This run uses the ASAP7 PDK with modified .lib files. The gates' delay, capacitance and power values were changed, so the results differ from those of the original ASAP7. The other PDK files (.lef, .gds, wire RC) are unchanged.

<file path="config.mk">
export PLATFORM = asap7
export DESIGN_NAME = acc_seq_ctrl
export DESIGN_NICKNAME = d
export VERILOG_FILES = /design/src/rtl/acc_seq_ctrl.sv
export SDC_FILE = /design/constraint.sdc
export NUM_CORES = 1
export LEC_CHECK = 0
export BUFFER_PORTS_ARGS = -buffer_cell BUFx2_ASAP7_75t_R
export CAP_MARGIN = 20
export CORE_AREA = 1.2 1.2 17.2 21.4
export CORNER = TC
export DETAILED_ROUTE_END_ITERATION = 8
export DIE_AREA = 0 0 18.4 22.6
export HOLD_SLACK_MARGIN = 2.0
export MAX_ROUTING_LAYER = M5
export PLACE_DENSITY = 0.76
export SETUP_SLACK_MARGIN = 2.0
export SLEW_MARGIN = 40
export SYNTH_ARGS = -nofsm -noshare
export SYNTH_HDL_FRONTEND = slang
export SYNTH_SLANG_ARGS = --single-unit
export TC_NLDM_LIB_FILES = /design/modified/asap7sc7p5t_AO_RVT_TT_nldm_211120.lib /design/modified/asap7sc7p5t_INVBUF_RVT_TT_nldm_220122.lib /design/modified/asap7sc7p5t_OA_RVT_TT_nldm_211120.lib /design/modified/asap7sc7p5t_SIMPLE_RVT_TT_nldm_211120.lib /design/modified/asap7sc7p5t_SEQ_RVT_TT_nldm_220123.lib
</file>
<file path="constraint.sdc">
# times in ps, capacitances in fF
create_clock -name clk_i -period 2370 [get_ports clk_i]
set_input_delay 355.5 -clock clk_i [delete_from_list [all_inputs] [get_ports clk_i]]
set_output_delay 355.5 -clock clk_i [all_outputs]
set_load 1 [all_outputs]
</file>
<file path="src/rtl/acc_seq_ctrl.sv">
`default_nettype none
// ============================================================================
// Module   : acc_seq_ctrl
// Brief    : Start/done accumulate controller. One job per start. Each job
//            runs for a programmable length in one of four modes: stream sum,
//            stream sum of squares, internal index sum 1..N, or running
//            unsigned maximum. The block has a valid/ready input handshake, a
//            busy flag and a sticky overflow flag.
// Revision : 1.0 - initial parametrised release
// ============================================================================
module acc_seq_ctrl #(
    parameter int DATA_W = 16,
    parameter int ACC_W  = 32,
    parameter int CNT_W  = 8
) (
    input  logic              clk_i,
    input  logic              rstn_i,
    input  logic              start_i,
    input  logic [CNT_W-1:0]  len_i,
    input  logic [1:0]        mode_i,
    input  logic [DATA_W-1:0] data_i,
    input  logic              valid_i,
    output logic              ready_o,
    output logic              busy_o,
    output logic              done_o,
    output logic [ACC_W-1:0]  acc_o,
    output logic              ovf_o
);

    // Job modes as captured at start acceptance
    localparam logic [1:0] MODE_SUM = 2'd0;
    localparam logic [1:0] MODE_SQR = 2'd1;
    localparam logic [1:0] MODE_IDX = 2'd2;
    localparam logic [1:0] MODE_MAX = 2'd3;

    localparam int PROD_W = 2 * DATA_W;

    typedef enum logic [1:0] {
        ST_IDLE = 2'd0,
        ST_RUN  = 2'd1,
        ST_DONE = 2'd2
    } state_t;

    state_t             state_q, state_d;
    logic [ACC_W-1:0]   acc_q,   acc_d;
    logic               ovf_q,   ovf_d;
    logic [CNT_W-1:0]   count_q, count_d;
    logic [CNT_W-1:0]   len_q,   len_d;
    logic [1:0]         mode_q,  mode_d;

    logic [PROD_W-1:0]  w_prod;
    logic [CNT_W-1:0]   w_count_inc;
    logic [ACC_W-1:0]   w_data_ext;
    logic [ACC_W-1:0]   w_sq_ext;
    logic [ACC_W-1:0]   w_idx_ext;
    logic [ACC_W-1:0]   w_addend;
    logic [ACC_W:0]     w_sum;
    logic               w_step;

    // The index step in mode 2 is count+1, which is also the next count value.
    assign w_count_inc = count_q + {{(CNT_W-1){1'b0}}, 1'b1};
    assign w_prod      = data_i * data_i;

    // Fit the operands to the accumulator width. Zero-extend narrower
    // operands. Keep only the low bits of wider operands, so wrapping
    // happens in the product before it is added.
    generate
        if (DATA_W >= ACC_W) begin : g_data_trunc
            assign w_data_ext = data_i[ACC_W-1:0];
        end else begin : g_data_zext
            assign w_data_ext = {{(ACC_W-DATA_W){1'b0}}, data_i};
        end

        if (PROD_W >= ACC_W) begin : g_sq_trunc
            assign w_sq_ext = w_prod[ACC_W-1:0];
        end else begin : g_sq_zext
            assign w_sq_ext = {{(ACC_W-PROD_W){1'b0}}, w_prod};
        end

        if (CNT_W >= ACC_W) begin : g_idx_trunc
            assign w_idx_ext = w_count_inc[ACC_W-1:0];
        end else begin : g_idx_zext
            assign w_idx_ext = {{(ACC_W-CNT_W){1'b0}}, w_count_inc};
        end
    endgenerate

    // Select the addend for the additive modes (the max mode uses w_data_ext)
    always_comb begin
        w_addend = w_data_ext;
        case (mode_q)
            MODE_SUM: w_addend = w_data_ext;
            MODE_SQR: w_addend = w_sq_ext;
            MODE_IDX: w_addend = w_idx_ext;
            default:  w_addend = w_data_ext;
        endcase
    end

    // One extra bit holds the carry out of the accumulator, which sets the overflow flag
    assign w_sum = {1'b0, acc_q} + {1'b0, w_addend};

    // A step happens on every RUN cycle in index mode. In stream modes it needs a valid beat.
    assign w_step = (state_q == ST_RUN) && ((mode_q == MODE_IDX) || valid_i);

    // Next-state logic, datapath updates and output decode of the controller
    always_comb begin
        state_d = state_q;
        acc_d   = acc_q;
        ovf_d   = ovf_q;
        count_d = count_q;
        len_d   = len_q;
        mode_d  = mode_q;
        ready_o = 1'b0;
        busy_o  = 1'b0;
        done_o  = 1'b0;

        case (state_q)
            ST_IDLE: begin
                if (start_i) begin
                    len_d   = len_i;
                    mode_d  = mode_i;
                    acc_d   = '0;
                    ovf_d   = 1'b0;
                    count_d = '0;
                    state_d = (len_i == '0) ? ST_DONE : ST_RUN;
                end
            end

            ST_RUN: begin
                busy_o  = 1'b1;
                ready_o = (mode_q != MODE_IDX);
                if (w_step) begin
                    count_d = w_count_inc;
                    if (mode_q == MODE_MAX) begin
                        if (w_data_ext > acc_q) begin
                            acc_d = w_data_ext;
                        end
                    end else begin
                        acc_d = w_sum[ACC_W-1:0];
                        ovf_d = ovf_q | w_sum[ACC_W];
                    end
                    if (w_count_inc == len_q) begin
                        state_d = ST_DONE;
                    end
                end
            end

            ST_DONE: begin
                done_o  = 1'b1;
                state_d = ST_IDLE;
            end

            default: begin
                state_d = ST_IDLE;
            end
        endcase
    end

    // State and datapath registers; reset is asynchronous and clears everything
    always_ff @(posedge clk_i or negedge rstn_i) begin
        if (!rstn_i) begin
            state_q <= ST_IDLE;
            acc_q   <= '0;
            ovf_q   <= 1'b0;
            count_q <= '0;
            len_q   <= '0;
            mode_q  <= 2'd0;
        end else begin
            state_q <= state_d;
            acc_q   <= acc_d;
            ovf_q   <= ovf_d;
            count_q <= count_d;
            len_q   <= len_d;
            mode_q  <= mode_d;
        end
    end

    assign acc_o = acc_q;
    assign ovf_o = ovf_q;

endmodule
`default_nettype wire

</file>
<file path="asap7_excerpts/config.mk">
# Some lines of asap7/config.mk
# A value set with ?= is a default, which the design's own settings replace.
export DONT_USE_CELLS          = *x1p*_ASAP7* *xp*_ASAP7*
export DONT_USE_CELLS          += SDF* ICG*
export IO_PLACER_H             ?= M4
export IO_PLACER_V             ?= M5
export PLACE_DENSITY ?= 0.60
export MIN_ROUTING_LAYER       ?= M2
export MIN_CLK_ROUTING_LAYER   ?= M4
export MAX_ROUTING_LAYER       ?= M7
</file>
<file path="asap7_excerpts/tech.lef">
# Some lines of asap7/lef/asap7_tech_1x_201209.lef
LAYER M2
  TYPE ROUTING ;
  DIRECTION HORIZONTAL ;
  WIDTH 0.018 ;
  PITCH 0.045 0.036 ;
END M2
LAYER M3
  TYPE ROUTING ;
  DIRECTION VERTICAL ;
  PITCH 0.036 ;
  WIDTH 0.018 ;
END M3
LAYER M4
  TYPE ROUTING ;
  DIRECTION HORIZONTAL ;
  PITCH 0.048 ;
  WIDTH 0.024 ;
END M4
LAYER M5
  TYPE ROUTING ;
  DIRECTION VERTICAL ;
  PITCH 0.048 ;
  WIDTH 0.024 ;
END M5
LAYER M6
  TYPE ROUTING ;
  DIRECTION HORIZONTAL ;
  PITCH 0.064 ;
  WIDTH 0.032 ;
END M6
LAYER M7
  TYPE ROUTING ;
  DIRECTION VERTICAL ;
  PITCH 0.064 ;
  WIDTH 0.032 ;
  TYPE ROUTING ;
  DIRECTION VERTICAL ;
END M7
# Some lines of asap7/lef/asap7sc7p5t_28_R_1x_220121a.lef
SITE asap7sc7p5t
  CLASS CORE ;
  SIZE 0.054 BY 0.270 ;
END asap7sc7p5t
</file>
<file path="asap7_excerpts/setRC.tcl">
# Some lines of asap7/setRC.tcl
# kohm/um and fF/um, for estimates until the routed wires are extracted.
set_layer_rc -layer M2 -resistance 4.62311E-02 -capacitance 1.84542E-01
set_layer_rc -layer M3 -resistance 3.63251E-02 -capacitance 1.53955E-01
set_layer_rc -layer M4 -resistance 2.03083E-02 -capacitance 1.89434E-01
set_layer_rc -layer M5 -resistance 1.93005E-02 -capacitance 1.71593E-01
set_layer_rc -layer M6 -resistance 1.18619E-02 -capacitance 1.76146E-01
set_layer_rc -layer M7 -resistance 1.25311E-02 -capacitance 1.47030E-01
set_wire_rc -signal -resistance 3.23151E-02 -capacitance 1.73323E-01
set_wire_rc -clock -resistance 5.13971E-02 -capacitance 1.44549E-01
</file>
<file path="asap7_excerpts/modified/cells.lib">
/* Modified .lib (not the original ASAP7 values) */
/* An excerpt, not the whole library; the values are the modified ones that the flow read. Cells:
   for some kinds of gate, the type with the most instances after synthesis of run 1. It also covers
   part of the worst setup path after synthesis of run 1. Delay tables are given for some arcs of
   that path, cut to the rows and columns near its slews and loads. Of an arc's conditions, only
   those that set its delay on the path are kept. The other tables are samples, cut to their first
   index points. Units and nominal conditions, the same in each file, are given once. Other cells,
   attributes and tables are omitted. */
/* /design/modified/asap7sc7p5t_AO_RVT_TT_nldm_211120.lib (modified) */
library (asap7sc7p5t_AO_RVT_TT_nldm_211120) {
  delay_model : table_lookup;
  capacitive_load_unit (1,ff);
  leakage_power_unit : "1pW";
  time_unit : "1ps";
  voltage_unit : "1V";
  nom_voltage : 0.7;
  lu_table_template (delay_template_7x7_x1) {
    variable_1 : input_net_transition;
    variable_2 : total_output_net_capacitance;
  }
  cell (AO21x1_ASAP7_75t_R) {
    area : 0.08748;
    leakage_power () {
      value : 76.4398;
    }
    pin (Y) {
      direction : output;
      function : "(A1 * A2) + (B)";
      max_capacitance : 46.08;
    }
    pin (A1) {
      direction : input;
      capacitance : 0.550465;
      rise_capacitance : 0.550465;
      fall_capacitance : 0.542004;
    }
    pin (A2) {
      direction : input;
      capacitance : 0.56432;
      rise_capacitance : 0.56432;
      fall_capacitance : 0.563914;
    }
    pin (B) {
      direction : input;
      capacitance : 0.56503;
      rise_capacitance : 0.558865;
      fall_capacitance : 0.56503;
    }
  }
  cell (AO32x1_ASAP7_75t_R) {
    area : 0.11664;
    pin (Y) {
      direction : output;
      function : "(A1 * A2 * A3) + (B1 * B2)";
      max_capacitance : 46.08;
      timing () {
        related_pin : "B2";
        timing_sense : positive_unate;
        timing_type : combinational;
        when : "(A1 * A2 * !A3 * B1)";
        cell_fall (delay_template_7x7_x1) {
          index_1 ("5, 10, 20");
          index_2 ("1.44, 2.88");
          values ( \
            "19.9106, 23.4477", \
            "20.8043, 24.3661", \
            "22.7379, 26.3006" \
          );
        }
      }
    }
    pin (A1) {
      direction : input;
      capacitance : 0.497375;
      rise_capacitance : 0.493526;
      fall_capacitance : 0.497375;
    }
    pin (A2) {
      direction : input;
      capacitance : 0.412703;
      rise_capacitance : 0.412703;
      fall_capacitance : 0.40905;
    }
    pin (A3) {
      direction : input;
      capacitance : 0.460674;
      rise_capacitance : 0.460674;
      fall_capacitance : 0.45644;
    }
    pin (B1) {
      direction : input;
      capacitance : 0.43862;
      rise_capacitance : 0.43862;
      fall_capacitance : 0.438607;
    }
    pin (B2) {
      direction : input;
      capacitance : 0.397122;
      rise_capacitance : 0.397122;
      fall_capacitance : 0.391519;
    }
  }
}
/* /design/modified/asap7sc7p5t_INVBUF_RVT_TT_nldm_220122.lib (modified) */
library (asap7sc7p5t_INVBUF_RVT_TT_nldm_211120) {
  lu_table_template (delay_template_7x7_x1) {
    variable_1 : input_net_transition;
    variable_2 : total_output_net_capacitance;
  }
  cell (BUFx2_ASAP7_75t_R) {
    area : 0.0729;
    leakage_power () {
      value : 79.1271;
    }
    pin (Y) {
      direction : output;
      function : "A";
      max_capacitance : 92.16;
      timing () {
        related_pin : "A";
        timing_sense : positive_unate;
        timing_type : combinational;
        cell_rise (delay_template_7x7_x1) {
          index_1 ("5, 10");
          index_2 ("2.88, 5.76");
          values ( \
            "15.576, 20.1715", \
            "16.8897, 21.5695" \
          );
        }
      }
    }
    pin (A) {
      direction : input;
      capacitance : 0.406052;
      rise_capacitance : 0.406052;
      fall_capacitance : 0.406015;
    }
  }
  cell (INVx1_ASAP7_75t_R) {
    area : 0.04374;
    leakage_power () {
      value : 47.5777;
    }
    pin (Y) {
      direction : output;
      function : "!A";
      max_capacitance : 46.08;
      timing () {
        related_pin : "A";
        timing_sense : negative_unate;
        timing_type : combinational;
        cell_fall (delay_template_7x7_x1) {
          index_1 ("5, 10, 20, 40");
          index_2 ("2.88, 5.76");
          values ( \
            "7.19296, 12.333", \
            "8.16024, 13.2821", \
            "10.1209, 15.2334", \
            "13.5208, 19.277" \
          );
        }
      }
    }
    pin (A) {
      direction : input;
      capacitance : 0.458747;
      rise_capacitance : 0.458747;
      fall_capacitance : 0.458539;
    }
  }
}
/* /design/modified/asap7sc7p5t_OA_RVT_TT_nldm_211120.lib (modified) */
library (asap7sc7p5t_OA_RVT_TT_nldm_211120) {
  lu_table_template (delay_template_7x7_x1) {
    variable_1 : input_net_transition;
    variable_2 : total_output_net_capacitance;
  }
  cell (OA211x2_ASAP7_75t_R) {
    area : 0.11664;
    pin (Y) {
      direction : output;
      function : "(A1 * B * C) + (A2 * B * C)";
      max_capacitance : 92.16;
      timing () {
        related_pin : "A2";
        timing_sense : positive_unate;
        timing_type : combinational;
        cell_rise (delay_template_7x7_x1) {
          index_1 ("10, 20");
          index_2 ("1.44, 2.88");
          values ( \
            "24.7881, 28.5949", \
            "27.5914, 31.4267" \
          );
        }
      }
    }
    pin (A1) {
      direction : input;
      capacitance : 0.434402;
      rise_capacitance : 0.429979;
      fall_capacitance : 0.434402;
    }
    pin (A2) {
      direction : input;
      capacitance : 0.460048;
      rise_capacitance : 0.459819;
      fall_capacitance : 0.460048;
    }
    pin (B) {
      direction : input;
      capacitance : 0.350493;
      rise_capacitance : 0.350493;
      fall_capacitance : 0.344919;
    }
    pin (C) {
      direction : input;
      capacitance : 0.359964;
      rise_capacitance : 0.359964;
      fall_capacitance : 0.352312;
    }
  }
  cell (OA21x2_ASAP7_75t_R) {
    area : 0.10206;
    leakage_power () {
      value : 96.0239;
    }
    pin (Y) {
      direction : output;
      function : "(A1 * B) + (A2 * B)";
      max_capacitance : 92.16;
    }
    pin (A1) {
      direction : input;
      capacitance : 0.493669;
      rise_capacitance : 0.486959;
      fall_capacitance : 0.493669;
    }
    pin (A2) {
      direction : input;
      capacitance : 0.520553;
      rise_capacitance : 0.519692;
      fall_capacitance : 0.520553;
    }
    pin (B) {
      direction : input;
      capacitance : 0.509662;
      rise_capacitance : 0.509662;
      fall_capacitance : 0.502949;
    }
  }
}
/* /design/modified/asap7sc7p5t_SIMPLE_RVT_TT_nldm_211120.lib (modified) */
library (asap7sc7p5t_SIMPLE_RVT_TT_nldm_211120) {
  lu_table_template (delay_template_7x7_x1) {
    variable_1 : input_net_transition;
    variable_2 : total_output_net_capacitance;
  }
  power_lut_template (power_template_7x7_x1) {
    variable_1 : input_transition_time;
    variable_2 : total_output_net_capacitance;
  }
  cell (AND2x2_ASAP7_75t_R) {
    area : 0.08748;
    leakage_power () {
      value : 128.816;
    }
    pin (Y) {
      direction : output;
      function : "(A * B)";
      max_capacitance : 92.16;
      timing () {
        related_pin : "A";
        timing_sense : positive_unate;
        timing_type : combinational;
        cell_rise (delay_template_7x7_x1) {
          index_1 ("5, 10, 20");
          index_2 ("1.44, 2.88");
          values ( \
            "10.5957, 12.5495", \
            "11.2561, 13.2041", \
            "12.5149, 14.4595" \
          );
        }
      }
    }
    pin (A) {
      direction : input;
      capacitance : 0.420494;
      rise_capacitance : 0.420494;
      fall_capacitance : 0.40899;
    }
    pin (B) {
      direction : input;
      capacitance : 0.4579;
      rise_capacitance : 0.457642;
      fall_capacitance : 0.4579;
    }
  }
  cell (FAx1_ASAP7_75t_R) {
    area : 0.20412;
    leakage_power () {
      value : 133.679;
    }
    pin (CON) {
      direction : output;
      function : "(!A * !B) + (!A * !CI) + (!B * !CI)";
      max_capacitance : 46.08;
      internal_power () {
        related_pin : "CI";
        when : "(!A * B)";
        rise_power (power_template_7x7_x1) {
          index_1 ("5, 10");
          index_2 ("0.72, 1.44, 2.88");
          values ( \
            "0.204339, 0.205133, 0.205884", \
            "0.202894, 0.203592, 0.204517" \
          );
        }
      }
    }
    pin (SN) {
      direction : output;
      function : "(A * B * !CI) + (A * !B * CI) + (!A * B * CI) + (!A * !B * !CI)";
      max_capacitance : 46.08;
    }
    pin (A) {
      direction : input;
      capacitance : 1.71734;
      rise_capacitance : 1.71389;
      fall_capacitance : 1.71734;
    }
    pin (B) {
      direction : input;
      capacitance : 1.87691;
      rise_capacitance : 1.87611;
      fall_capacitance : 1.87691;
    }
    pin (CI) {
      direction : input;
      capacitance : 1.40479;
      rise_capacitance : 1.40276;
      fall_capacitance : 1.40479;
    }
  }
  cell (MAJx2_ASAP7_75t_R) {
    area : 0.13122;
    pin (Y) {
      direction : output;
      function : "(A * B) + (A * C) + (B * C)";
      max_capacitance : 92.16;
      timing () {
        related_pin : "B";
        timing_sense : positive_unate;
        timing_type : combinational;
        when : "(A * !C)";
        cell_fall (delay_template_7x7_x1) {
          index_1 ("10, 20");
          index_2 ("1.44, 2.88, 5.76");
          values ( \
            "17.1149, 19.1305, 22.4635", \
            "18.7457, 20.7714, 24.0962" \
          );
        }
      }
    }
    pin (A) {
      direction : input;
      capacitance : 0.561761;
      rise_capacitance : 0.561419;
      fall_capacitance : 0.561761;
    }
    pin (B) {
      direction : input;
      capacitance : 1.06005;
      rise_capacitance : 1.05164;
      fall_capacitance : 1.06005;
    }
    pin (C) {
      direction : input;
      capacitance : 0.901469;
      rise_capacitance : 0.901469;
      fall_capacitance : 0.900687;
    }
  }
  cell (NAND2x1_ASAP7_75t_R) {
    area : 0.08748;
    leakage_power () {
      value : 65.6896;
    }
    pin (Y) {
      direction : output;
      function : "(!A) + (!B)";
      max_capacitance : 46.08;
      timing () {
        related_pin : "A";
        timing_sense : negative_unate;
        timing_type : combinational;
        cell_rise (delay_template_7x7_x1) {
          index_1 ("10, 20");
          index_2 ("1.44, 2.88");
          values ( \
            "10.1532, 14.0139", \
            "12.5655, 16.474" \
          );
        }
      }
    }
    pin (A) {
      direction : input;
      capacitance : 0.802048;
      rise_capacitance : 0.802048;
      fall_capacitance : 0.772717;
    }
    pin (B) {
      direction : input;
      capacitance : 0.802168;
      rise_capacitance : 0.800963;
      fall_capacitance : 0.802168;
    }
  }
  cell (NOR2x1_ASAP7_75t_R) {
    area : 0.08748;
    leakage_power () {
      value : 46.7758;
    }
    pin (Y) {
      direction : output;
      function : "(!A * !B)";
      max_capacitance : 46.08;
      timing () {
        related_pin : "B";
        timing_sense : negative_unate;
        timing_type : combinational;
        cell_rise (delay_template_7x7_x1) {
          index_1 ("5, 10, 20");
          index_2 ("1.44, 2.88");
          values ( \
            "10.3815, 15.687", \
            "11.8383, 17.0863", \
            "14.7174, 20.1094" \
          );
        }
      }
    }
    pin (A) {
      direction : input;
      capacitance : 0.931265;
      rise_capacitance : 0.896281;
      fall_capacitance : 0.931265;
    }
    pin (B) {
      direction : input;
      capacitance : 0.945977;
      rise_capacitance : 0.945977;
      fall_capacitance : 0.94368;
    }
  }
  cell (OR2x2_ASAP7_75t_R) {
    area : 0.08748;
    pin (Y) {
      direction : output;
      function : "(A) + (B)";
      max_capacitance : 92.16;
      timing () {
        related_pin : "A";
        timing_sense : positive_unate;
        timing_type : combinational;
        cell_fall (delay_template_7x7_x1) {
          index_1 ("10, 20, 40");
          index_2 ("1.44, 2.88");
          values ( \
            "16.2799, 18.5394", \
            "17.9978, 20.2587", \
            "21.0652, 23.3451" \
          );
        }
      }
    }
    pin (A) {
      direction : input;
      capacitance : 0.390172;
      rise_capacitance : 0.381503;
      fall_capacitance : 0.390172;
    }
    pin (B) {
      direction : input;
      capacitance : 0.400988;
      rise_capacitance : 0.400988;
      fall_capacitance : 0.40006;
    }
  }
  cell (OR3x1_ASAP7_75t_R) {
    area : 0.08748;
    leakage_power () {
      value : 71.1263;
    }
    pin (Y) {
      direction : output;
      function : "(A) + (B) + (C)";
      max_capacitance : 46.08;
    }
    pin (A) {
      direction : input;
      capacitance : 0.455462;
      rise_capacitance : 0.455462;
      fall_capacitance : 0.453847;
    }
    pin (B) {
      direction : input;
      capacitance : 0.425858;
      rise_capacitance : 0.417142;
      fall_capacitance : 0.425858;
    }
    pin (C) {
      direction : input;
      capacitance : 0.426078;
      rise_capacitance : 0.416549;
      fall_capacitance : 0.426078;
    }
  }
  cell (TIEHIx1_ASAP7_75t_R) {
    area : 0.04374;
    leakage_power () {
      value : 0.762845;
    }
    pin (H) {
      direction : output;
      function : "1";
    }
  }
  cell (XNOR2x2_ASAP7_75t_R) {
    area : 0.16038;
    leakage_power () {
      value : 175.037;
    }
    pin (Y) {
      direction : output;
      function : "(A * B) + (!A * !B)";
      max_capacitance : 92.16;
      internal_power () {
        related_pin : "B";
        when : "!A";
        rise_power (power_template_7x7_x1) {
          index_1 ("5, 10, 20");
          index_2 ("1.44, 2.88, 5.76");
          values ( \
            "0.41134, 0.417924, 0.424394", \
            "0.408015, 0.414326, 0.420559", \
            "0.403118, 0.409429, 0.416016" \
          );
        }
      }
    }
    pin (A) {
      direction : input;
      capacitance : 0.797577;
      rise_capacitance : 0.794082;
      fall_capacitance : 0.797577;
    }
    pin (B) {
      direction : input;
      capacitance : 0.771085;
      rise_capacitance : 0.771085;
      fall_capacitance : 0.685331;
    }
  }
  cell (XOR2x2_ASAP7_75t_R) {
    area : 0.16038;
    pin (Y) {
      direction : output;
      function : "(A * !B) + (!A * B)";
      max_capacitance : 92.16;
      timing () {
        related_pin : "B";
        timing_sense : negative_unate;
        timing_type : combinational;
        when : "A";
        cell_rise (delay_template_7x7_x1) {
          index_1 ("5, 10, 20");
          index_2 ("1.44, 2.88");
          values ( \
            "30.5824, 34.1453", \
            "32.2184, 35.7816", \
            "35.475, 39.0377" \
          );
        }
      }
    }
    pin (A) {
      direction : input;
      capacitance : 0.755086;
      rise_capacitance : 0.688101;
      fall_capacitance : 0.755086;
    }
    pin (B) {
      direction : input;
      capacitance : 0.797065;
      rise_capacitance : 0.797065;
      fall_capacitance : 0.790756;
    }
  }
}
/* /design/modified/asap7sc7p5t_SEQ_RVT_TT_nldm_220123.lib (modified) */
library (asap7sc7p5t_SEQ_RVT_TT_nldm_220123) {
  lu_table_template (delay_template_7x7) {
    variable_1 : input_net_transition;
    variable_2 : total_output_net_capacitance;
  }
  power_lut_template (passive_power_template_7x1) {
    variable_1 : input_transition_time;
  }
  cell (DFFASRHQNx1_ASAP7_75t_R) {
    area : 0.37908;
    leakage_power () {
      value : 213.531;
    }
    pin (QN) {
      direction : output;
      function : "IQN";
      max_capacitance : 46.08;
      timing () {
        related_pin : "CLK";
        timing_sense : non_unate;
        timing_type : rising_edge;
        cell_rise (delay_template_7x7) {
          index_1 ("5, 10");
          index_2 ("0.72, 1.44");
          values ( \
            "36.4131, 40.0955", \
            "37.6376, 41.3189" \
          );
        }
      }
    }
    pin (CLK) {
      direction : input;
      capacitance : 0.361061;
      rise_capacitance : 0.361061;
      fall_capacitance : 0.359655;
      internal_power () {
        when : "(!D * !RESETN * !SETN * !QN)";
        rise_power (passive_power_template_7x1) {
          index_1 ("5, 10");
          values ( \
            "0.178899, 0.176952" \
          );
        }
      }
    }
    pin (D) {
      direction : input;
      capacitance : 0.43811;
      rise_capacitance : 0.43811;
      fall_capacitance : 0.435829;
    }
    pin (RESETN) {
      direction : input;
      capacitance : 0.577036;
      rise_capacitance : 0.577036;
      fall_capacitance : 0.575113;
    }
    pin (SETN) {
      direction : input;
      capacitance : 0.841971;
      rise_capacitance : 0.840247;
      fall_capacitance : 0.841971;
    }
    ff (IQN,IQNN) {
      clear : "!SETN";
      clocked_on : "CLK";
      next_state : "!D";
      preset : "!RESETN";
    }
  }
}
</file>
(results with the modified .lib)
# ---- Word-level counts from Yosys, hierarchy flattened
# Index checks and enable logic that the tools add are counted.
dict set report totals {
  regBits 53
  out_inout_bits 36
  word_cells 54
}
dict set report op_classes {
  n_addsub 2
  n_mul 1
  order_cmp 1
  eq_ne 12
  mux 21
  bitwise 1
  n_reduce_logical 10
}
# operator n
set ops {}
lappend ops {{32-bit two-way mux} 4}
lappend ops {{32-bit one-hot mux with 2 select lines} 2}
lappend ops {{32-bit by 32-bit adder with 33-bit output} 1}
lappend ops {{16-bit by 32-bit greater-than comparator with 1-bit output} 1}
lappend ops {{16-bit by 16-bit multiplier with 32-bit output} 1}
lappend ops {{8-bit two-way mux} 2}
lappend ops {{8-bit one-hot mux with 2 select lines} 1}
lappend ops {{8-bit by 1-bit adder with 8-bit output, second input constant} 1}
lappend ops {{8-bit == test} 1}
lappend ops {{8-bit zero test} 1}
lappend ops {{2-bit two-way mux} 4}
lappend ops {{2-bit != test, second input constant} 4}
lappend ops {{4-bit AND reduction} 2}
lappend ops {{2-bit == test, second input constant} 3}
lappend ops {{1-bit two-way mux} 6}
lappend ops {{3-bit AND reduction} 2}
lappend ops {{2-bit by 1-bit == test with 1-bit output, second input constant} 2}
lappend ops {{2-bit one-hot mux with 2 select lines} 1}
lappend ops {{3-bit by 2-bit != test with 1-bit output, second input constant} 1}
lappend ops {{2-bit zero test} 1}
lappend ops {{2-bit by 1-bit != test with 1-bit output, second input constant} 1}
lappend ops {{1-bit one-hot mux with 2 select lines} 1}
lappend ops {{2-bit AND reduction} 1}
lappend ops {{2-bit nonzero test} 1}
lappend ops {{3 further kinds} 3}

# ---- Depth between registers and ports, before layout
# Gate-level depths: netlist of run 1.
dict set report logic_depth {
  depth_word 7
  mapped_depth 36
  ltp_nobuf 32
}

# ---- Worst setup path after synthesis of run 1
# No wires, ideal clock.
dict set report synth_path {
  path_type {input to register}
  startpoint {input data_i[4]}
  endpoint {register acc_q[31], in the netlist acc_o[31]}
  arrival_ps 1003.0
  slack_ps 1352.5
  stages 31
  n_path_buf 5
  path_cell_list {BUFx6f > BUFx2 > BUFx2 > BUFx2 > NAND2x1 > FAx1 > OR2x2 > OA211x2 > NOR2x1 > XNOR2x2 > XOR2x2 > FAx1 > INVx1 > FAx1 > OA211x2 > AO21x1 > OR4x1 > AOI221x1 > OA211x2 > OA211x2 > AOI211x1 > XOR2x2 > OR2x2 > BUFx2 > INVx1 > AO32x1 > MAJx2 > AO32x1 > AO21x1 > XNOR2x1 > OAI21x1}
}
dict set report synth_via {
  elab_chain_len 6
  elab_cells_between_ends 9
  cone_classes {1 x add/sub; 1 x mul; 1 x order compare; 1 x eq/ne; 4 x mux; 1 x reduce/logical}
}
# item line
set synth_rtl {}
lappend synth_rtl {{start: declaration} 21} ;# input logic [DATA_W-1:0] data_i,
lappend synth_rtl {{16-bit by 16-bit multiplier with 32-bit output} 62} ;# assign w_prod = data_i * data_i;
lappend synth_rtl {{32-bit one-hot mux with 2 select lines} 90} ;# case (mode_q)
lappend synth_rtl {{32-bit by 32-bit adder with 33-bit output} 99} ;# assign w_sum = {1'b0, acc_q} + {1'b0, w_addend};
lappend synth_rtl {{32-bit two-way mux} 133} ;# if (mode_q == MODE_MAX) begin
lappend synth_rtl {{32-bit two-way mux} 131} ;# if (w_step) begin
lappend synth_rtl {{32-bit one-hot mux with 2 select lines} 116} ;# case (state_q)
lappend synth_rtl {{end signal: assignment} 162} ;# acc_q <= '0;
lappend synth_rtl {{end signal: assignment} 169} ;# acc_q <= acc_d;
lappend synth_rtl {{end: declaration} 45} ;# logic [ACC_W-1:0] acc_q, acc_d;
# Several ways; a longest one is shown, not always the timed one. The select of a mux whose other input is x is not followed.
# A chain may end at the register's enable or synchronous reset.

# ---- Worst setup path in the final report of run 1
dict set report layout_path {
  startpoint {input data_i[2]}
  endpoint {register acc_q[27], in the netlist acc_o[27]}
}
# Same word-level chain as after synthesis.

# ---- Cells and area after synthesis of run 1, for the excerpt's cell types
# lib_cell n total_area_um2
set synth_cell_usage {}
lappend synth_cell_usage {INVx1 253 11.066}
lappend synth_cell_usage {AND2x2 148 12.947}
lappend synth_cell_usage {XNOR2x2 144 23.095}
lappend synth_cell_usage {FAx1 118 24.086}
lappend synth_cell_usage {AO21x1 99 8.661}
lappend synth_cell_usage {NAND2x1 88 7.698}
lappend synth_cell_usage {BUFx2 81 5.905}
lappend synth_cell_usage {MAJx2 76 9.973}
lappend synth_cell_usage {XOR2x2 59 9.462}
lappend synth_cell_usage {DFFASRHQNx1 53 20.091}
lappend synth_cell_usage {NOR2x1 47 4.112}
lappend synth_cell_usage {OA21x2 46 4.695}
lappend synth_cell_usage {OR3x1 46 4.024}
lappend synth_cell_usage {OR2x2 44 3.849}
lappend synth_cell_usage {OA211x2 28 3.266}
lappend synth_cell_usage {AO32x1 19 2.216}
lappend synth_cell_usage {TIEHIx1 1 0.044}
lappend synth_cell_usage {{other types (27)} 269 33.884}
lappend synth_cell_usage {{all cells} 1619 189.073}

# ---- Cell delays on the worst setup path before layout of run 1
# No wires, ideal clock.
dict set report synth_launch {
  path_type {input to register}
  input_arrival_ps 355.5
}
# lib_cell pins edges input_transition_ps fanout load_fF arc_delay_ps t_out_ps
set synth_arcs {}
lappend synth_arcs {BUFx6f {A -> Y} {fall -> fall} 0.0 9 5.00 11.9 367.4}
lappend synth_arcs {BUFx2 {A -> Y} {fall -> fall} 7.9 10 5.50 20.7 388.2}
lappend synth_arcs {BUFx2 {A -> Y} {fall -> fall} 17.3 10 5.12 22.7 410.9}
lappend synth_arcs {BUFx2 {A -> Y} {fall -> fall} 16.4 10 5.51 23.0 433.9}
lappend synth_arcs {NAND2x1 {A -> Y} {fall -> rise} 17.4 1 1.71 12.7 446.6}
lappend synth_arcs {FAx1 {A -> CON} {rise -> fall} 15.5 5 2.87 17.2 463.8}
lappend synth_arcs {OR2x2 {A -> Y} {fall -> fall} 27.5 1 0.34 17.4 481.2}
lappend synth_arcs {OA211x2 {B -> Y} {fall -> fall} 5.2 1 0.94 31.1 512.3}
lappend synth_arcs {NOR2x1 {B -> Y} {fall -> rise} 12.8 2 1.72 13.7 525.9}
lappend synth_arcs {XNOR2x2 {B -> Y} {rise -> fall} 18.7 2 1.69 36.2 562.1}
lappend synth_arcs {XOR2x2 {A -> Y} {fall -> rise} 12.1 1 1.88 33.5 595.6}
lappend synth_arcs {FAx1 {B -> CON} {rise -> fall} 13.7 1 0.46 9.6 605.2}
lappend synth_arcs {{[... 7 more ...]} -- -- -- -- -- -- --}
lappend synth_arcs {OA211x2 {A2 -> Y} {rise -> rise} 14.5 4 2.59 29.1 813.5}
lappend synth_arcs {AOI211x1 {A1 -> Y} {rise -> fall} 17.8 1 0.79 11.0 824.5}
lappend synth_arcs {XOR2x2 {B -> Y} {fall -> rise} 14.0 3 1.62 34.0 858.5}
lappend synth_arcs {OR2x2 {B -> Y} {rise -> rise} 12.7 1 0.41 11.9 870.4}
lappend synth_arcs {BUFx2 {A -> Y} {rise -> rise} 4.6 6 4.76 18.5 888.8}
lappend synth_arcs {INVx1 {A -> Y} {rise -> fall} 18.7 5 3.87 11.6 900.5}
lappend synth_arcs {AO32x1 {B2 -> Y} {fall -> fall} 15.9 2 1.63 22.4 922.9}
lappend synth_arcs {MAJx2 {B -> Y} {fall -> fall} 11.0 1 0.39 15.8 938.7}
lappend synth_arcs {AO32x1 {B2 -> Y} {fall -> fall} 5.0 3 1.88 21.0 959.7}
lappend synth_arcs {AO21x1 {B -> Y} {fall -> fall} 12.0 1 1.24 15.4 975.1}
lappend synth_arcs {XNOR2x1 {B -> Y} {fall -> fall} 8.2 1 0.85 17.8 992.9}
lappend synth_arcs {OAI21x1 {A2 -> Y} {fall -> rise} 11.9 1 0.44 10.2 1003.0}
dict set report synth_capture {
  arrival_ps 1003.0
  t_required_ps 2355.5
  slack_ps 1352.5
}

(results with the modified .lib)
==> flow_metrics.env, run 1 <==
export IMPL_viasPerCell=7.66
export IMPL_clock_latency_ps=45
export IMPL_critPathLaunch="data_i[2]"
export IMPL_ff2ff_path_depth=28
export IMPL_synth_adder_area_share_pct=18.0
export IMPL_reg2reg_to="acc_o[30]"
export IMPL_path_depth=27
export IMPL_grt_setup_unrepaired="no"
export IMPL_clk_pin_slew_ps=23
export IMPL_h_tree_depth=2
export IMPL_synth_compound_area_share_pct=20.5
export IMPL_slew_headroom_pct=49.1
export IMPL_gp_congestion=0.634
export IMPL_clockRootBuffer="BUFx4"
export IMPL_tightest_slew_ps=163
export IMPL_dp_cells=1795
export IMPL_track_usage_pct=14.8
export IMPL_detailed_place_hpwl_mm=3.09
export IMPL_critPathMaxStageDelay_ps=60
export IMPL_hold_start="count_q[7]"
export IMPL_cp_arrival_ps=1043
export IMPL_postRouteAntennaNets=0
export IMPL_hold_violations=0
export IMPL_yosysUniqueCellTypes=44
export IMPL_cts_sinks=53
export IMPL_required_ps=2402
export IMPL_final_cell_mix="INVx1 (253), AND2x2 (148), XNOR2x2 (144)"
export IMPL_cts_repair_resized=0
export IMPL_slowest_stage="FAx1"
export IMPL_drv_slew=0
export IMPL_final_setup_viol_count=0
export IMPL_hold_worst_slack_ps=42.9
export IMPL_crit_end="acc_o[27]"
export IMPL_wl_per_cell_um=2.17
export IMPL_final_cell_count_no_fill=1803
export IMPL_finalCritPeriodShare_pct=42.7
export IMPL_coreArea_um2=318
export IMPL_outcome="completed"
export IMPL_dr_pass1_iters=5
export IMPL_synth_warnings=1
export IMPL_hold_depth=1
export IMPL_grt_pass1_wl_mm=6.34
export IMPL_yosys_register_bits=53
export IMPL_critPathKind="in -> reg"
export IMPL_numCtsBuffers=5
export IMPL_reg2reg_from="mode_q[1]"
export IMPL_dieHeight_um=22.6
export IMPL_yosys_area_share_simple_pct=23.7
export IMPL_cts_tree="built"
export IMPL_synth_avg_cell_area_um2=0.117
export IMPL_drive_above_1_share_pct=39.1
export IMPL_drv_cap=0
export IMPL_io_pins=66
export IMPL_cp_end_kind="flip-flop"
export IMPL_overflow=0
export IMPL_tns_ps=0
export IMPL_final_common_cell="INVx1"
export IMPL_start_util_pct=59.4
export IMPL_cp_num_buf_inv=4
export IMPL_grt_pass1_vias=13100
export IMPL_route_detailed_drc=0
export IMPL_postCtsHoldBufs=0
export IMPL_clock_skew_ps=2.66
export IMPL_antenna_cells=0
export IMPL_reg2reg_slack_ps=1812
export IMPL_grt_max_degree=54
export IMPL_synth_ff_type="DFFASRHQNx1"
export IMPL_postCtsSetupRepairBufs=0
export IMPL_synth_cell_area_um2=189
export IMPL_period_minus_slack_ps=1011
export IMPL_cp_start_kind="primary input"
export IMPL_syn_inst=1619
export IMPL_fp_dieW_um=18.4
export IMPL_ys_seq_area_share_pct=10.6
export IMPL_hold_path_class="reg -> reg"
export IMPL_synth_comb_area_leader="simple AND/OR/NAND/NOR gates"
export IMPL_vias=13800
export IMPL_synthArstFlopShare_pct=100
export IMPL_clockBufferDepth=2
export IMPL_fin_nets=1802
export IMPL_port_buffers=65
export IMPL_num_rows=74
export IMPL_drt_iter0_drc=382
export IMPL_totalWireLength_mm=3.91
export IMPL_die_area_um2=416
export IMPL_syn_to_final_growth_pct=3.02
export IMPL_max_clock_freq_mhz=989
export IMPL_crit_path_max_fanout=30
export IMPL_critical_path_top_delay_family="compound AO/OA/AOI/OAI gates"
export IMPL_synthXorXnorAreaFrac_pct=17.7
-- synth_stat cells, types with 44 or more instances --
library cell / count / area (um^2)
OR3x1: 46 / 4.02
AO21x1: 99 / 8.66
FAx1: 118 / 24.1
OA21x2: 46 / 4.69
AND2x2: 148 / 12.9
MAJx2: 76 / 9.97
DFFASRHQNx1: 53 / 20.1
XNOR2x2: 144 / 23.1
AND3x1: 68 / 5.95
NOR2x1: 47 / 4.11
NAND2x1: 88 / 7.70
XOR2x2: 59 / 9.46
OR2x2: 44 / 3.85
INVx1: 253 / 11.1
BUFx2: 81 / 5.90
-- cell type report --
cell class              instances  area [um^2]
repair buffers                 65         4.74
tie cells                      53         2.32
clock buffers                   6        0.948
fillers                      1764          124
flip-flops and latches         53         20.1
well taps                     148         4.32
multi-input cells            1223          151
inverters                     253         11.1
clock inverters                 2        0.233
-- cells by family (layout without fill, tap and decap cells) --
kind of cell | Yosys count | after routing
and+or+nand+nor | 494 | 494
DFF | 53 | 53
adders and majority gates | 194 | 194
buffers and inverters | 342 | 326
AOI/OAI and AO/OA | 327 | 327
other | 1 | 53
xor gates and xnor gates | 208 | 208
-- per-stage QoR --
step / setup WS [ps] / utilization [%] / instance area [um^2]
finish: 1359 / 61.2 / 195
global route: 1338 / 61.2 / 195
floorplan: 1352 / - / 191
CTS: 1364 / 61.2 / 195
global placement: 1325 / 60.8 / 194
detailed placement: 1317 / 60.8 / 194
-- per-layer routing --
metal	GRT usage [%]	vias up	wire length, um
M7	-	-	0
M6	-	0	0
M5	0.849	0	50
M4	0.928	54	305
M3	27.4	729	2230
M2	24.7	7921	1320
M1	-	5106	-
-- worst reg2reg max path: cells and delay by family (launching register included) --
family                     cells  stage delay, ps
AOI/OAI and AO/OA             10             194
adders and majority gates     10             144
buffers and inverters          6              82
DFF                            1             105
and+or+nand+nor                2              31
-- flip-flops by register name, indices dropped and copies added, names as in the netlist --
signal	flops
count_q	8
state_q	2
ovf_o	1
mode_q	2
acc_o	32
len_q	8
-- worst min-delay path by stage --
stage,end,slack (ps)
6_report,count_q[7],43
5_1_grt,count_q[7],44
4_1_cts,count_q[7],43
3_5_place_dp,count_q[7],43
3_3_place_gp,count_q[7],42
2_1_floorplan,count_q[7],41
Power of run 1 is not shown: default switching activity piles up to over one toggle a cycle in this logic, so the estimate is an artifact.
==> inputs of run 2 (changes only) <==
clock period = 965 ps   (was 2370 ps; I/O delays follow)
(results with the modified .lib)
==> run 2 against run 1 <==
Net effect:
- flip-flop and latch count stayed put
- non-clock buffer count rose by 1
- worst hold slack worse by 1.1 ps
- highest routed layer unchanged
- die area unchanged
- final cell count about the same
- global-route usage about the same
- clock-buffer cell count is 1 lower
- first-iteration DRC count down 18%
- via count is 0.54% lower
- core utilization barely moved
- critical endpoint is now acc_o[31]
- wire length decreased by 0.13%
- sequential share of layout area barely moved
==> flow_metrics.env, run 2 (synthesis results as in run 1) <==
export IMPL_cp_end_kind="flip-flop"
export IMPL_clock_latency_ps=45
export IMPL_cp_num_buf_inv=5
export IMPL_clockRootBuffer="BUFx4"
export IMPL_postLayoutCoreUtil_pct=61.2
export IMPL_period_minus_slack_ps=799
export IMPL_reg2reg_from="mode_q[1]"
export IMPL_track_usage_pct=14.7
export IMPL_overflow=0
export IMPL_critPathMaxStageDelay_ps=57
export IMPL_cts_repair_resized=0
export IMPL_cp_start_kind="primary input"
export IMPL_route_detailed_drc=0
export IMPL_start_util_pct=59.4
export IMPL_max_clock_freq_mhz=1250
export IMPL_hold_violations=0
export IMPL_largest_register_ffs=32
export IMPL_io_pins=66
export IMPL_drive_above_1_share_pct=39.1
export IMPL_drt_iter0_drc=313
export IMPL_cp_arrival_ps=830
export IMPL_ff2ff_path_depth=28
export IMPL_vias=13700
export IMPL_viasPerCell=7.61
export IMPL_grt_pass1_vias=13100
export IMPL_hold_path_class="reg -> reg"
export IMPL_slowest_stage="FAx1"
export IMPL_final_setup_viol_count=0
export IMPL_clock_skew_ps=3.93
export IMPL_dieHeight_um=22.6
export IMPL_totalWireLength_mm=3.91
export IMPL_hold_worst_slack_ps=41.8
export IMPL_dr_pass1_iters=4
export IMPL_num_rows=74
export IMPL_gp_congestion=0.636
export IMPL_clk_pin_slew_ps=23
export IMPL_grt_max_degree=54
export IMPL_tns_ps=0
export IMPL_reg2reg_slack_ps=403
export IMPL_required_ps=996
export IMPL_min_to="count_q[7]"
export IMPL_wl_per_cell_um=2.17
export IMPL_numCtsBuffers=5
export IMPL_critical_path_top_delay_family="compound AO/OA/AOI/OAI gates"
export IMPL_detailed_place_hpwl_mm=3.09
export IMPL_hold_depth=1
export IMPL_die_area_um2=416
export IMPL_grt_pass1_wl_mm=6.33
export IMPL_antenna_cells=0
export IMPL_reg2reg_to="acc_o[30]"
export IMPL_crit_path_max_fanout=30
export IMPL_postCtsSetupRepairBufs=0
export IMPL_port_buffers=65
export IMPL_tightest_slew_ps=160
export IMPL_slew_headroom_pct=50.0
export IMPL_clockBufferDepth=2
export IMPL_outcome="completed"
export IMPL_dp_slack_ps=124
export IMPL_postRouteAntennaNets=0
export IMPL_drv_slew=0
export IMPL_timing_final_ws_setup_ps=166
export IMPL_final_cell_mix="INVx1 (253), AND2x2 (148), XNOR2x2 (144)"
export IMPL_h_tree_depth=2
export IMPL_fp_dieW_um=18.4
export IMPL_postCtsHoldBufs=0
export IMPL_final_common_cell="INVx1"
export IMPL_syn_to_final_growth_pct=2.99
export IMPL_cts_tree="built"
export IMPL_critPathKind="in -> reg"
export IMPL_coreArea_um2=318
export IMPL_cts_sinks=53
export IMPL_drv_cap=0
export IMPL_hold_start="count_q[7]"
export IMPL_grt_setup_unrepaired="no"
export IMPL_fin_nets=1803
export IMPL_finalCritPeriodShare_pct=82.8
==> run 2: cell types whose count changed in the layout (fill, tap and decap cells not counted), sizes merged <==
| cell | previous run | this run |
|---|---|---|
| CKINVDC | 0 | 1 |
==> run 2: final cells by class <==
cell class | count | area (um^2)
clock buffer | 5 | 0.510
tie | 53 | 2.32
inverter | 253 | 11.1
fill | 1828 | 124
tap | 148 | 4.32
clock inverter | 3 | 0.539
timing repair buffer | 66 | 4.83
multi-input combinational | 1223 | 151
sequential | 53 | 20.1
==> run 2: per-layer routing <==
metal	global-route usage [%]	vias to the layer above	wire (um)
M1	-	5108	-
M2	24.2	7837	1290
M3	27.6	734	2260
M4	1.20	57	313
M5	0.685	0	40
M6	-	0	0
M7	-	-	0
==> run 2: worst max-delay path by stage <==
stage                          from        end  slack (ps)  depth (start not counted)
after detailed placement  data_i[2]  acc_o[31]         124                         28
after global routing      data_i[2]  acc_o[31]         143                         28
after global placement    data_i[2]  acc_o[31]         130                         28
after floorplan           data_i[4]  acc_o[31]         158                         31
after CTS                 data_i[2]  acc_o[27]         170                         27
final                     data_i[2]  acc_o[31]         166                         28
==> run 2: through the flow <==
| stage | std cells | instance area (um^2) |
|---|---|---|
| 6_report | 1804 | 195 |
| 5_1_grt | 1804 | 195 |
| 4_1_cts | 1804 | 195 |
| 3_5_place_dp | 1796 | 194 |
| 3_3_place_gp | 1796 | 194 |
| 2_1_floorplan | 1671 | 191 |
Power of run 2 is left out for the same reason.
==> inputs of run 3 (changes only) <==
CORE_AREA = 1.2 1.2 17.5 21.7   (was 1.2 1.2 17.2 21.4)
DIE_AREA = 0 0 18.7 22.9   (was 0 0 18.4 22.6)
PLACE_DENSITY = 0.77   (was 0.76)
clock period = 680 ps   (was 965 ps; I/O delays follow)
(results with the modified .lib)
==> run 3 against run 2 <==
Net effect:
- clock-buffer cell count grew 1
- flip-flop and latch count is the same
- design area grew 13%
- die area grew 3.0%
- critical path depth shrank 3
- global-route usage grew 0.27 points
- first-iteration DRC count grew 30%
- register-to-register slack lost 270 ps
- critical endpoint is now acc_o[27]
==> flow_metrics.env, run 3 (synthesis results as in run 1) <==
export IMPL_outcome="completed"
export IMPL_clock_latency_ps=45
export IMPL_multi_input_area_um2=151
export IMPL_cp_start_kind="primary input"
export IMPL_drv_slew=0
export IMPL_coreArea_um2=329
export IMPL_drt_iter0_drc=408
export IMPL_port_buffers=65
export IMPL_io_pins=66
export IMPL_fp_dieW_um=18.7
export IMPL_drv_cap=0
export IMPL_fillers=1750
export IMPL_totalWireLength_mm=4.06
export IMPL_reg2reg_from="mode_q[1]"
export IMPL_wl_per_cell_um=1.96
export IMPL_max_clock_freq_mhz=1500
export IMPL_grtUsagem3_pct=27.5
export IMPL_vias=14900
export IMPL_cts_tree="built"
export IMPL_grt_util_m4_pct=1.16
export IMPL_final_common_cell="BUFx3"
export IMPL_drive_above_1_share_pct=47.8
export IMPL_largest_register_ffs=32
export IMPL_start_util_pct=57.4
export IMPL_dpl_cell_area_um2=218
export IMPL_postRouteAntennaNets=0
export IMPL_postLayoutCoreUtil_pct=66.6
export IMPL_cp_end_kind="flip-flop"
export IMPL_slew_headroom_pct=50.2
export IMPL_antenna_cells=0
export IMPL_h_tree_depth=2
export IMPL_top_usage_layer="M3"
export IMPL_crit_end="acc_o[27]"
export IMPL_design_area_um2=219
export IMPL_use_m2_pct=24.9
export IMPL_route_detailed_drc=0
export IMPL_hold_path_class="reg -> reg"
export IMPL_syn_to_final_growth_pct=15.9
export IMPL_critPathLaunch="data_i[2]"
export IMPL_crit_path_max_fanout=6
export IMPL_fin_nets=2068
export IMPL_cp_arrival_ps=697
export IMPL_tns_ps=0
export IMPL_track_usage_pct=15.0
export IMPL_clockRootBuffer="BUFx4"
export IMPL_overflow=0
export IMPL_cts_sinks=53
export IMPL_cts_repair_resized=0
export IMPL_critPathKind="in -> reg"
export IMPL_timing_final_ws_setup_ps=15.4
export IMPL_reg2reg_slack_ps=131
export IMPL_regArea_um2=20.1
export IMPL_ff2ff_path_depth=29
export IMPL_clock_skew_ps=4.64
export IMPL_period_minus_slack_ps=665
export IMPL_final_setup_viol_count=0
export IMPL_tightest_slew_ps=159
export IMPL_grt_pass1_vias=14300
export IMPL_detailed_place_hpwl_mm=3.50
export IMPL_hold_depth=1
export IMPL_final_cell_mix="BUFx3 (256), INVx1 (252), AND2x2 (147)"
export IMPL_grt_max_degree=54
export IMPL_clockBufferDepth=2
export IMPL_grt_setup_unrepaired="no"
export IMPL_numCtsBuffers=5
export IMPL_num_rows=75
export IMPL_gp_congestion=0.647
export IMPL_clk_pin_slew_ps=20
export IMPL_dp_slack_ps=-25.7
export IMPL_reg2reg_to="acc_o[30]"
export IMPL_die_area_um2=428
export IMPL_hold_violations=0
export IMPL_dieHeight_um=22.9
export IMPL_viasPerCell=7.18
export IMPL_dr_pass1_iters=4
export IMPL_grt_pass1_wl_mm=6.67
export IMPL_finalCritPeriodShare_pct=97.7
export IMPL_required_ps=712
-- run 3: cell count changes in the layout (fill, tap and decap cells not counted), sizes merged --
cell  change
INV       -1
BUF     +266
-- run 3: per-layer routing --
metal	routed length, um	part of all wire [%]
M7	0	0
M6	0	0
M5	64	1.6
M4	355	8.7
M3	2320	57
M2	1320	32
-- run 3: area by class of cell --
| class | instances | share of cell area (%) |
|---|---|---|
| multi-input cells | 1223 | 69.0 |
| repair buffers | 331 | 13.0 |
| flip-flops and latches | 53 | 9.17 |
| inverters | 253 | 5.06 |
| well taps | 150 | 2.00 |
| tie cells | 53 | 1.06 |
| clock buffers | 6 | 0.432 |
| clock inverters | 2 | 0.193 |
-- run 3: timing repair --
action | 4_1_cts | 5_1_grt
endpoints found under the setup margin | 0 | 2
setup buffers | 0 | 1
hold buffers | 0 | 0
-- run 3: how the worst min path moves through the flow --
| stage | from | endpoint | slack [ps] |
|---|---|---|---|
| 2_1_floorplan | count_q[7] | count_q[7] | 41 |
| 3_3_place_gp | count_q[7] | count_q[7] | 42 |
| 3_5_place_dp | count_q[7] | count_q[7] | 43 |
| 4_1_cts | count_q[7] | count_q[7] | 43 |
| 5_1_grt | count_q[7] | count_q[7] | 45 |
| 6_report | count_q[7] | count_q[7] | 43 |
-- run 3: metrics by stage --
| stage | std cells | hold WS (ps) |
|---|---|---|
| after global placement | 2062 | 42.2 |
| final | 2071 | 42.6 |
| after global routing | 2071 | 44.6 |
| after detailed placement | 2062 | 43.1 |
| after floorplan | 1671 | 41.0 |
| after CTS | 2070 | 42.6 |
-- run 3: worst max-delay path, cell delays in order --
cell and delay, ps:
BUFx2 17, AND2x2 13, XNOR2x2 31, XNOR2x2 30, XNOR2x2 35, FAx1 32, XOR2x2 39, FAx1 21
INVx1 8, FAx1 29, OA222x2 35, OA21x2 21, OR4x1 13, AOI221x1 17, OA211x2 34, OA211x2 35
OA21x2 26, OAI21x1 11, AND3x1 18, XNOR2x2 39, AO31x2 12, AO21x2 18, XNOR2x1 21, OAI21x1 12
OA21x2 21
Power of run 3 is left out for the same reason.
